$ cat src/rtl/spi_dcs_master_if.sv
// Host and SPI signal bundle for spi_dcs_master.
//   master modport : the controller's view (host request in, SPI pins out, m_miso in)
//   slave modport  : the host / SPI-slave view (drives req/wr/addr/wdata and m_miso)
// Host side : req, wr, addr[7:0], wdata[15:0] -> ready, done, rdata[15:0], err
// SPI side  : m_scl, m_mosi, m_cs_addr, m_cs_data out; m_miso in
interface spi_dcs_master_if;
    logic        req;
    logic        wr;
    logic [7:0]  addr;
    logic [15:0] wdata;
    logic        ready;
    logic        done;
    logic [15:0] rdata;
    logic        err;
    logic        m_scl;
    logic        m_mosi;
    logic        m_miso;
    logic        m_cs_addr;
    logic        m_cs_data;

    modport master (
        input  req, wr, addr, wdata, m_miso,
        output ready, done, rdata, err, m_scl, m_mosi, m_cs_addr, m_cs_data
    );

    modport slave (
        output req, wr, addr, wdata, m_miso,
        input  ready, done, rdata, err, m_scl, m_mosi, m_cs_addr, m_cs_data
    );
endinterface

$ cat src/rtl/spi_dcs_master.sv
// SPI master with two chip selects: an 8-bit address phase under m_cs_addr, then a
// 16-bit data phase under m_cs_data. Writes send wdata; reads send zeros and capture
// m_miso into rdata. A full transaction takes 53*CLK_DIV clk cycles.
// Ports:
//   clk   : system clock, all logic on posedge
//   rst_n : asynchronous active-low reset, aborts any transaction
//   bus   : spi_dcs_master_if.master (host handshake plus SPI pins)
// Parameter CLK_DIV : SCL half-period in clk cycles (2..255).
// Optional macro SPI_DCS_M_ERR_EN : reject requests whose wr bit disagrees with the
// address window (addr[7]=1 is the read window) and pulse err instead of executing.
module spi_dcs_master #(
    parameter int unsigned CLK_DIV = 4
) (
    input  logic              clk,
    input  logic              rst_n,
    spi_dcs_master_if.master  bus
);

    typedef enum logic [2:0] {
        StIdle, StASetup, StAShift, StAHold, StGap, StDSetup, StDShift, StDHold
    } state_e;

    localparam logic [8:0] HalfM1 = 9'(CLK_DIV - 1);
    localparam logic [8:0] FullM1 = 9'(2 * CLK_DIV - 1);
    localparam logic [8:0] Half   = 9'(CLK_DIV);

    state_e      state_q, state_d;
    logic [8:0]  cnt_q, cnt_d;     // cycle count within a state, or within one bit
    logic [3:0]  bit_q, bit_d;
    logic [15:0] sh_q, sh_d;       // outgoing bits, MSB on the wire
    logic [15:0] rx_q, rx_d;
    logic        wr_q, wr_d;
    logic [15:0] wdata_q, wdata_d;
    logic [15:0] rdata_q, rdata_d;
    logic        done_q, done_d;
`ifdef SPI_DCS_M_ERR_EN
    logic        err_q, err_d;
`endif

    logic shifting;
    logic half_end;
    logic bit_end;

    assign shifting = (state_q == StAShift) || (state_q == StDShift);
    assign half_end = (cnt_q == HalfM1);
    assign bit_end  = (cnt_q == FullM1);

    always_ff @(posedge clk or negedge rst_n) begin
        if (!rst_n) begin
            state_q <= StIdle;
            cnt_q   <= '0;
            bit_q   <= '0;
            sh_q    <= '0;
            rx_q    <= '0;
            wr_q    <= 1'b0;
            wdata_q <= '0;
            rdata_q <= '0;
            done_q  <= 1'b0;
`ifdef SPI_DCS_M_ERR_EN
            err_q   <= 1'b0;
`endif
        end else begin
            state_q <= state_d;
            cnt_q   <= cnt_d;
            bit_q   <= bit_d;
            sh_q    <= sh_d;
            rx_q    <= rx_d;
            wr_q    <= wr_d;
            wdata_q <= wdata_d;
            rdata_q <= rdata_d;
            done_q  <= done_d;
`ifdef SPI_DCS_M_ERR_EN
            err_q   <= err_d;
`endif
        end
    end

    always_comb begin
        state_d = state_q;
        cnt_d   = cnt_q + 9'd1;
        bit_d   = bit_q;
        sh_d    = sh_q;
        rx_d    = rx_q;
        wr_d    = wr_q;
        wdata_d = wdata_q;
        rdata_d = rdata_q;
        done_d  = 1'b0;
`ifdef SPI_DCS_M_ERR_EN
        err_d   = 1'b0;
`endif
        unique case (state_q)
            StIdle: begin
                cnt_d = '0;
                if (bus.req) begin
`ifdef SPI_DCS_M_ERR_EN
                    // Write into the read window or read from the write window.
                    if (bus.wr == bus.addr[7]) begin
                        err_d = 1'b1;
                    end else
`endif
                    begin
                        state_d = StASetup;
                        wr_d    = bus.wr;
                        wdata_d = bus.wdata;
                        sh_d    = {bus.addr, 8'h00};
                    end
                end
            end
            StASetup: if (half_end) begin
                state_d = StAShift;
                cnt_d   = '0;
                bit_d   = '0;
            end
            StAShift: if (bit_end) begin
                cnt_d = '0;
                sh_d  = {sh_q[14:0], 1'b0};
                bit_d = bit_q + 4'd1;
                if (bit_q == 4'd7) state_d = StAHold;
            end
            StAHold: if (half_end) begin
                state_d = StGap;
                cnt_d   = '0;
            end
            StGap: if (half_end) begin
                state_d = StDSetup;
                cnt_d   = '0;
                sh_d    = wr_q ? wdata_q : 16'h0000;
            end
            StDSetup: if (half_end) begin
                state_d = StDShift;
                cnt_d   = '0;
                bit_d   = '0;
            end
            StDShift: begin
                // This edge is the one that raises m_scl.
                if (half_end && !wr_q) rx_d = {rx_q[14:0], bus.m_miso};
                if (bit_end) begin
                    cnt_d = '0;
                    sh_d  = {sh_q[14:0], 1'b0};
                    bit_d = bit_q + 4'd1;
                    if (bit_q == 4'd15) state_d = StDHold;
                end
            end
            StDHold: if (half_end) begin
                state_d = StIdle;
                cnt_d   = '0;
                done_d  = 1'b1;
                if (!wr_q) rdata_d = rx_q;
            end
            default: state_d = StIdle;
        endcase
    end

    assign bus.ready     = (state_q == StIdle);
    assign bus.done      = done_q;
    assign bus.rdata     = rdata_q;
    assign bus.m_cs_addr = !((state_q == StASetup) || (state_q == StAShift) ||
                             (state_q == StAHold));
    assign bus.m_cs_data = !((state_q == StDSetup) || (state_q == StDShift) ||
                             (state_q == StDHold));
    assign bus.m_scl     = shifting && (cnt_q >= Half);
    assign bus.m_mosi    = shifting && sh_q[15];
`ifdef SPI_DCS_M_ERR_EN
    assign bus.err       = err_q;
`else
    assign bus.err       = 1'b0;
`endif

endmodule

$ cat src/flat_wrapper.sv
// flat-port wrapper written by rule: the top's interface ports become plain ports
module spi_dcs_master_flat 
#(
    parameter int unsigned CLK_DIV = 4
)
  (clk, rst_n, bus_req, bus_wr, bus_addr, bus_wdata, bus_m_miso, bus_ready, bus_done, bus_rdata, bus_err, bus_m_scl, bus_m_mosi, bus_m_cs_addr, bus_m_cs_data);
  spi_dcs_master_if bus_i ();
  input  logic clk;
  input  logic rst_n;
  input wire logic [$bits(bus_i.req)-1:0] bus_req;
  input wire logic [$bits(bus_i.wr)-1:0] bus_wr;
  input wire logic [$bits(bus_i.addr)-1:0] bus_addr;
  input wire logic [$bits(bus_i.wdata)-1:0] bus_wdata;
  input wire logic [$bits(bus_i.m_miso)-1:0] bus_m_miso;
  output wire logic [$bits(bus_i.ready)-1:0] bus_ready;
  output wire logic [$bits(bus_i.done)-1:0] bus_done;
  output wire logic [$bits(bus_i.rdata)-1:0] bus_rdata;
  output wire logic [$bits(bus_i.err)-1:0] bus_err;
  output wire logic [$bits(bus_i.m_scl)-1:0] bus_m_scl;
  output wire logic [$bits(bus_i.m_mosi)-1:0] bus_m_mosi;
  output wire logic [$bits(bus_i.m_cs_addr)-1:0] bus_m_cs_addr;
  output wire logic [$bits(bus_i.m_cs_data)-1:0] bus_m_cs_data;
  assign bus_i.req = bus_req;
  assign bus_i.wr = bus_wr;
  assign bus_i.addr = bus_addr;
  assign bus_i.wdata = bus_wdata;
  assign bus_i.m_miso = bus_m_miso;
  assign bus_ready = bus_i.ready;
  assign bus_done = bus_i.done;
  assign bus_rdata = bus_i.rdata;
  assign bus_err = bus_i.err;
  assign bus_m_scl = bus_i.m_scl;
  assign bus_m_mosi = bus_i.m_mosi;
  assign bus_m_cs_addr = bus_i.m_cs_addr;
  assign bus_m_cs_data = bus_i.m_cs_data;
  spi_dcs_master #(.CLK_DIV(CLK_DIV)) u_core (.clk(clk), .rst_n(rst_n), .bus(bus_i));
endmodule
$ cat config.mk
export PLATFORM = ihp-sg13g2
export DESIGN_NAME = spi_dcs_master_flat
export DESIGN_NICKNAME = d
export VERILOG_FILES = /design/src/rtl/spi_dcs_master_if.sv /design/src/rtl/spi_dcs_master.sv /design/src/flat_wrapper.sv
export SDC_FILE = /design/constraint.sdc
export NUM_CORES = 1
export LEC_CHECK = 0
export BUFFER_PORTS_ARGS = -buffer_cell sg13g2_buf_2
export CAP_MARGIN = 40
export CORE_ASPECT_RATIO = 0.9
export CORE_MARGIN = 22
export CORE_UTILIZATION = 50
export CTS_CLUSTER_SIZE = 8
export DETAILED_ROUTE_END_ITERATION = 10
export GPL_TIMING_DRIVEN = 0
export PLACE_DENSITY = 0.74
export SLEW_MARGIN = 20
export SYNTH_ARGS = -nofsm -noshare
export SYNTH_HDL_FRONTEND = slang
export SYNTH_SLANG_ARGS = --single-unit
export TNS_END_PERCENT = 20
$ cat constraint.sdc
create_clock -name clk -period 3.6 [get_ports clk]
set_clock_uncertainty 0.1 [all_clocks]
set_input_delay 0.36 -clock clk [delete_from_list [all_inputs] [get_ports clk]]
set_output_delay 0.36 -clock clk [all_outputs]
set_load 0.01 [all_outputs]
==> Word-level counts from Yosys, hierarchy flattened <==
Index checks and enable logic that the tools add are counted.
{ "totals": {"inputBits": 29, "regBits": 82} }
{ "classes": {"add_sub_neg": 2, "order_cmp": 1, "n_bitwise": 1, "eq_ne": 23, "n_mux": 24, "n_reduce_logical": 23} }
{ "op_table": {"columns": ["op", "n"], "rows": [
  ["$mux W16", 4],
  ["$pmux W16 S3", 1],
  ["$mux W3", 10],
  ["$pmux W9 S3", 1],
  ["$pmux W3 S8", 1],
  ["$mux W9", 2],
  ["$ne A2 B1 Y1 const B", 9],
  ["$eq A3 B3 Y1 const B", 4],
  ["$reduce_and A10 Y1", 1],
  ["$add A9 B1 Y9 const B", 1],
  ["$eq A9 B2 Y1 const B", 1],
  ["$eq A9 B3 Y1 const B", 1],
  ["$ge A9 B3 Y1 const B", 1],
  ["$mux W4", 2],
  ["$pmux W4 S2", 1],
  ["$eq A3 B2 Y1 const B", 2],
  ["$ne A2 B2 Y1 const B", 3],
  ["$reduce_and A3 Y1", 2],
  ["$logic_or A1 B1 Y1", 5],
  ["$reduce_or A5 Y1", 1],
  ["$add A4 B1 Y4 const B", 1],
  ["$eq A4 B3 Y1 const B", 1],
  ["$eq A4 B4 Y1 const B", 1],
  ["$reduce_and A2 Y1", 2],
  ["10 further kinds", 16]
]} }

==> Logic depth before layout (Yosys ltp) <==
{ "depth": {"depth_word": 4, "depth_mapped": 8, "ltp_nobuf": 4} }

==> Worst setup path after synthesis <==
No wires, ideal clock.
{ "synth_timing": {"path_kind": "register -> output", "startpoint": "register u_core.state_q[1]", "endpoint": "output bus_ready", "arrival_time_ns": 0.834, "n_path_buf": 3, "required_ns": 3.140, "setup_slack_ns": 2.306, "stages_incl_launch_ff": 6, "path_cell_list": "dfrbpq_1 > buf_2 > or2_1 > buf_2 > buf_2 > nor2_1"} }
{ "synth_via": {"elab_chain_cells": 1} }
{ "synth_lines": {"columns": ["item", "line", "rtl"], "rows": [
  ["start: declaration", "spi_dcs_master.sv:27", "state_e state_q, state_d;"],
  ["start signal: assignment", "spi_dcs_master.sv:50", "state_q <= StIdle;"],
  ["start signal: assignment", "spi_dcs_master.sv:63", "state_q <= state_d;"],
  ["$logic_not A3 Y1", "spi_dcs_master.sv:154", "assign bus.ready = (state_q == StIdle);"],
  ["end: declaration", "flat_wrapper.sv:15", "output wire logic [$bits(bus_i.ready)-1:0] bus_ready;"]
]} }
Every way passes these cells.

==> Final worst setup path <==
Ends and elaborated chain as after synthesis.

==> results by group <==
Floorplanning
  • Die extent in x: 167.1 µm
  • Tapcell count: 0
  • Num rows: 29
  • Die Ht: 154.8 µm
  • Initial Util: roughly half
  • Die area: 25860 µm²
  • # IOs: 52
  • Core footprint: about 13000 µm²

Synthesis
  • Netlist cell types: 36
  • Top FF cell, synth: dfrbpq_1
  • Synth area leader: dfrbpq_1
  • Flops & latches, synth: 82
  • Sequential cell area fraction in the yosys report: 58.93%
  • Syn Nets: roughly 340
  • Post-Synthesis Cells: 307
  • Avg Inst Size Synth: approximately 22 µm²
  • YS warnings: 1
  • Most common cell in the netlist: dfrbpq_1
  • Synth area leaders: dfrbpq_1 59%, mux2_1 17%, nand2_1 2.8%
  • Synth top cells by count: 82 x dfrbpq_1, 65 x mux2_1, 26 x nand2_1
  • Area share of the largest cell type after synthesis: 58.93%
  • Post-Syn Area: 6817 µm²

STA
  • Pins over their fanout limit: 1
  • Worst rel slew slack: 87.47%
  • Actual slew at the worst max-slew pin: 314.3 ps
  • Final worst setup slack: 1488 ps
  • Unrepaired setup endpoints after global routing: no
  • Endpoints failing setup: 0
  • Hold_ws: 115.2 ps
  • Period Utilization, post-route: 58.66%
  • Fmax: 0.4735 GHz
  • Fin crit period: 2112 ps
  • Final hold violation count: 0
  • Pins Over Slew Limit: 0
  • Post-route setup TNS: 0 ps

Drt
  • Via count: ~2500
  • Drt total wl: approximately 11000 µm
  • Metal4 wire length: between 100 and 150 µm
  • Wire length on Metal2: 5548 µm
  • Max layer used: Metal4
  • Vias per std cell: 5.983
  • DR DRC count: 0
  • Initial DRC count: 104
  • Antenna viol nets, final: 0
  • TritonRoute pass-1 iters: 4
  • Metal3 WL: 5001 µm
  • Routed len/inst: approximately 26 µm

Pwr
  • Sw frac: a little over a fifth
  • Clk network pwr share: 20.8%
  • Comb pwr share: 21.3%
  • Internal power: between 0.002 and 0.0025 W
  • Register share of total power: 57.9%
  • Static leakage: about 400 nW
  • Worst vdd ir: 4299 µV
  • Psw: approximately 0.00062 W
  • Pwr per Cell Area: ~360 nW/µm²

CTS
  • Postcts setup bufs: 0
  • CTS resizes: 0
  • Clock Latency Late Sink: 330 ps
  • CTS Buffer Depth: 2
  • Root Buffer: buf_4
  • CTS Sinks: just over 80
  • CTS clk-pin slew, worst paths: 40 ps
  • Htree depth: 4
  • Hold Buf Count CTS: 0
  • Cts bufs inserted: 17
  • CTS tree: done

Worst setup path
  • Worst path cell trace: buf_2, buf_1, or2_1, buf_2, buf_2, buf_1, nor2_1, buf_1, buf_2
  • CP required: around 3100 ps
  • Critical Path Max Stage Delay: 190 ps
  • CP dominant cell by count: buf_2
  • Crit path launch type: flop
  • Worst path slowest cell: dfrbpq_1
  • CP max FO: 8
  • CP Capture Type: output pin
  • Crit Path Category: reg -> out
  • CP arrival: 1650 ps
  • Buffers & Inverters on Critical Path: 7
  • CP delay by family, top: buffers and inverters

Layout
  • Area delta synth->final: 16.40%
  • Antenna cell count: 0
  • Non-filler cells, final: ~420
  • NumNets Final: 432
  • Share of layout cells above drive strength 1: 20.96%

Run
  • Number of max-cap violations: 0

Global route
  • Largest net degree at the start of global routing: 17
  • First-pass GRT wire length: 16940 µm
  • Initial antenna violation count: 0
  • GR Util All Layers: 5.846%
  • Vias in the first global route: 2696
  • Total gr overflow: 0

Status
  • Failing checks: fanout limit
  • Outcome: finished, violations left

Placed design
  • Dpl cells: 383
  • Port bufs: 50
  • Routability-driven placement congestion ratio: between 0.5 and 0.6
  • Post-DP HPWL: 7977 µm
  • Post-Place Worst Slack: between 1500 and 2000 ps

Hold path
  • Hold WC Path Type: in -> reg
==> power by group through the flow <==
stage	sequential [W]	combinational, W	clock [W]
after floorplan	0.00163	0.000451	0
after global placement	0.00165	0.000561	0
after detailed placement	0.00166	0.000602	0
after CTS	0.00165	0.000606	0.000602
after global routing	0.00166	0.000663	0.000636
final	0.00164	0.000603	0.000591
==> routing by layer <==
layer	track usage, %	vias up
Metal1	-	1339
Metal2	14.42	1117
Metal3	9.564	27
Metal4	0	0
Metal5	0	-
==> per-stage QoR <==
stage | area, µm² | utilization [%] | total power [W]
floorplan | 6817 | - | 0.002082
global placement | 7270 | 53.97 | 0.002214
detailed placement | 7459 | 55.37 | 0.002259
CTS | 7927 | 58.85 | 0.002853
global route | 7934 | 58.90 | 0.002960
finish | 7934 | 58.90 | 0.002836
==> cell families (layout without fill, tap and decap cells) <==
logic type,count (synthesis),in the layout,share of synthesized area (%)
DFF,82,82,58.93
and+or+nand+nor,80,80,10.99
xor gates and xnor gates,10,10,2.129
other,1,1,0.1065
buffers and inverters,32,140,5.031
muxes,65,65,17.30
AOI/OAI and AO/OA,37,37,5.505
==> layout by cell type, fill, tap and decap left out, drive strengths merged <==
cell type	n
o21ai	20
nand3b	1
nand3	8
or2	4
and2	4
a221oi	3
nor4	1
a22oi	9
nor2b	2
dfrbpq	82
xnor2	5
tielo	1
and4	3
nand2	27
nand2b	1
buf	112
nor3	3
and3	4
mux2	65
xor2	5
a21o	2
a21oi	3
inv	28
nor2	14
or4	3
nand4	5
==> layout make-up <==
class | count | area (µm²)
Clock buffer | 17 | 391.9
Clock inverter | 14 | 76.20
Tie cell | 1 | 7.258
Fill cell | 680 | 5536
Inverter | 14 | 76.20
Multi-Input combinational cell | 192 | 2449
Timing Repair Buffer | 77 | 649.6
Buffer | 18 | 266.7
Sequential cell | 82 | 4017
==> flip-flops by register name (all words and copies together) (netlist names) <==
name,cells
u_core.bus.rdata,16
u_core.sh_q,16
u_core.wdata_q,16
u_core.wr_q,1
u_core.cnt_q,9
u_core.state_q,3
u_core.rx_q,16
u_core.bus.done,1
u_core.bit_q,4
==> worst register-to-register path: stages (launching register included) <==
cell and delay, ps:
dfrbpq_1 180, buf_4 80, buf_1 150, nor2_2 110
nand3_1 110, buf_4 100, buf_1 190, a221oi_1 200
buf_4 190, buf_16 90, buf_1 200, mux2_1 210
==> worst paths after layout <==
kind | from | end | slack [ps] | cells past startpoint
max in group asynchronous | rst_n | u_core.rx_q[2]$_DFFE_PN0P_ | 2320 | 5
min reg2reg | u_core.bus.rdata[3]$_DFFE_PN0P_ | u_core.bus.rdata[3]$_DFFE_PN0P_ | 220 | 1
min | bus_wdata[12] | u_core.wdata_q[12]$_DFFE_PN0P_ | 120 | 2
max reg2reg | u_core.state_q[0]$_DFFE_PN0P_ | u_core.sh_q[13]$_DFFE_PN0P_ | 1590 | 11
max | u_core.state_q[1]$_DFFE_PN0P_ | bus_ready | 1490 | 9
min in group asynchronous | rst_n | u_core.wr_q$_DFFE_PN0P_ | 420 | 3
No activity file was read; power rests on OpenSTA's default activity.
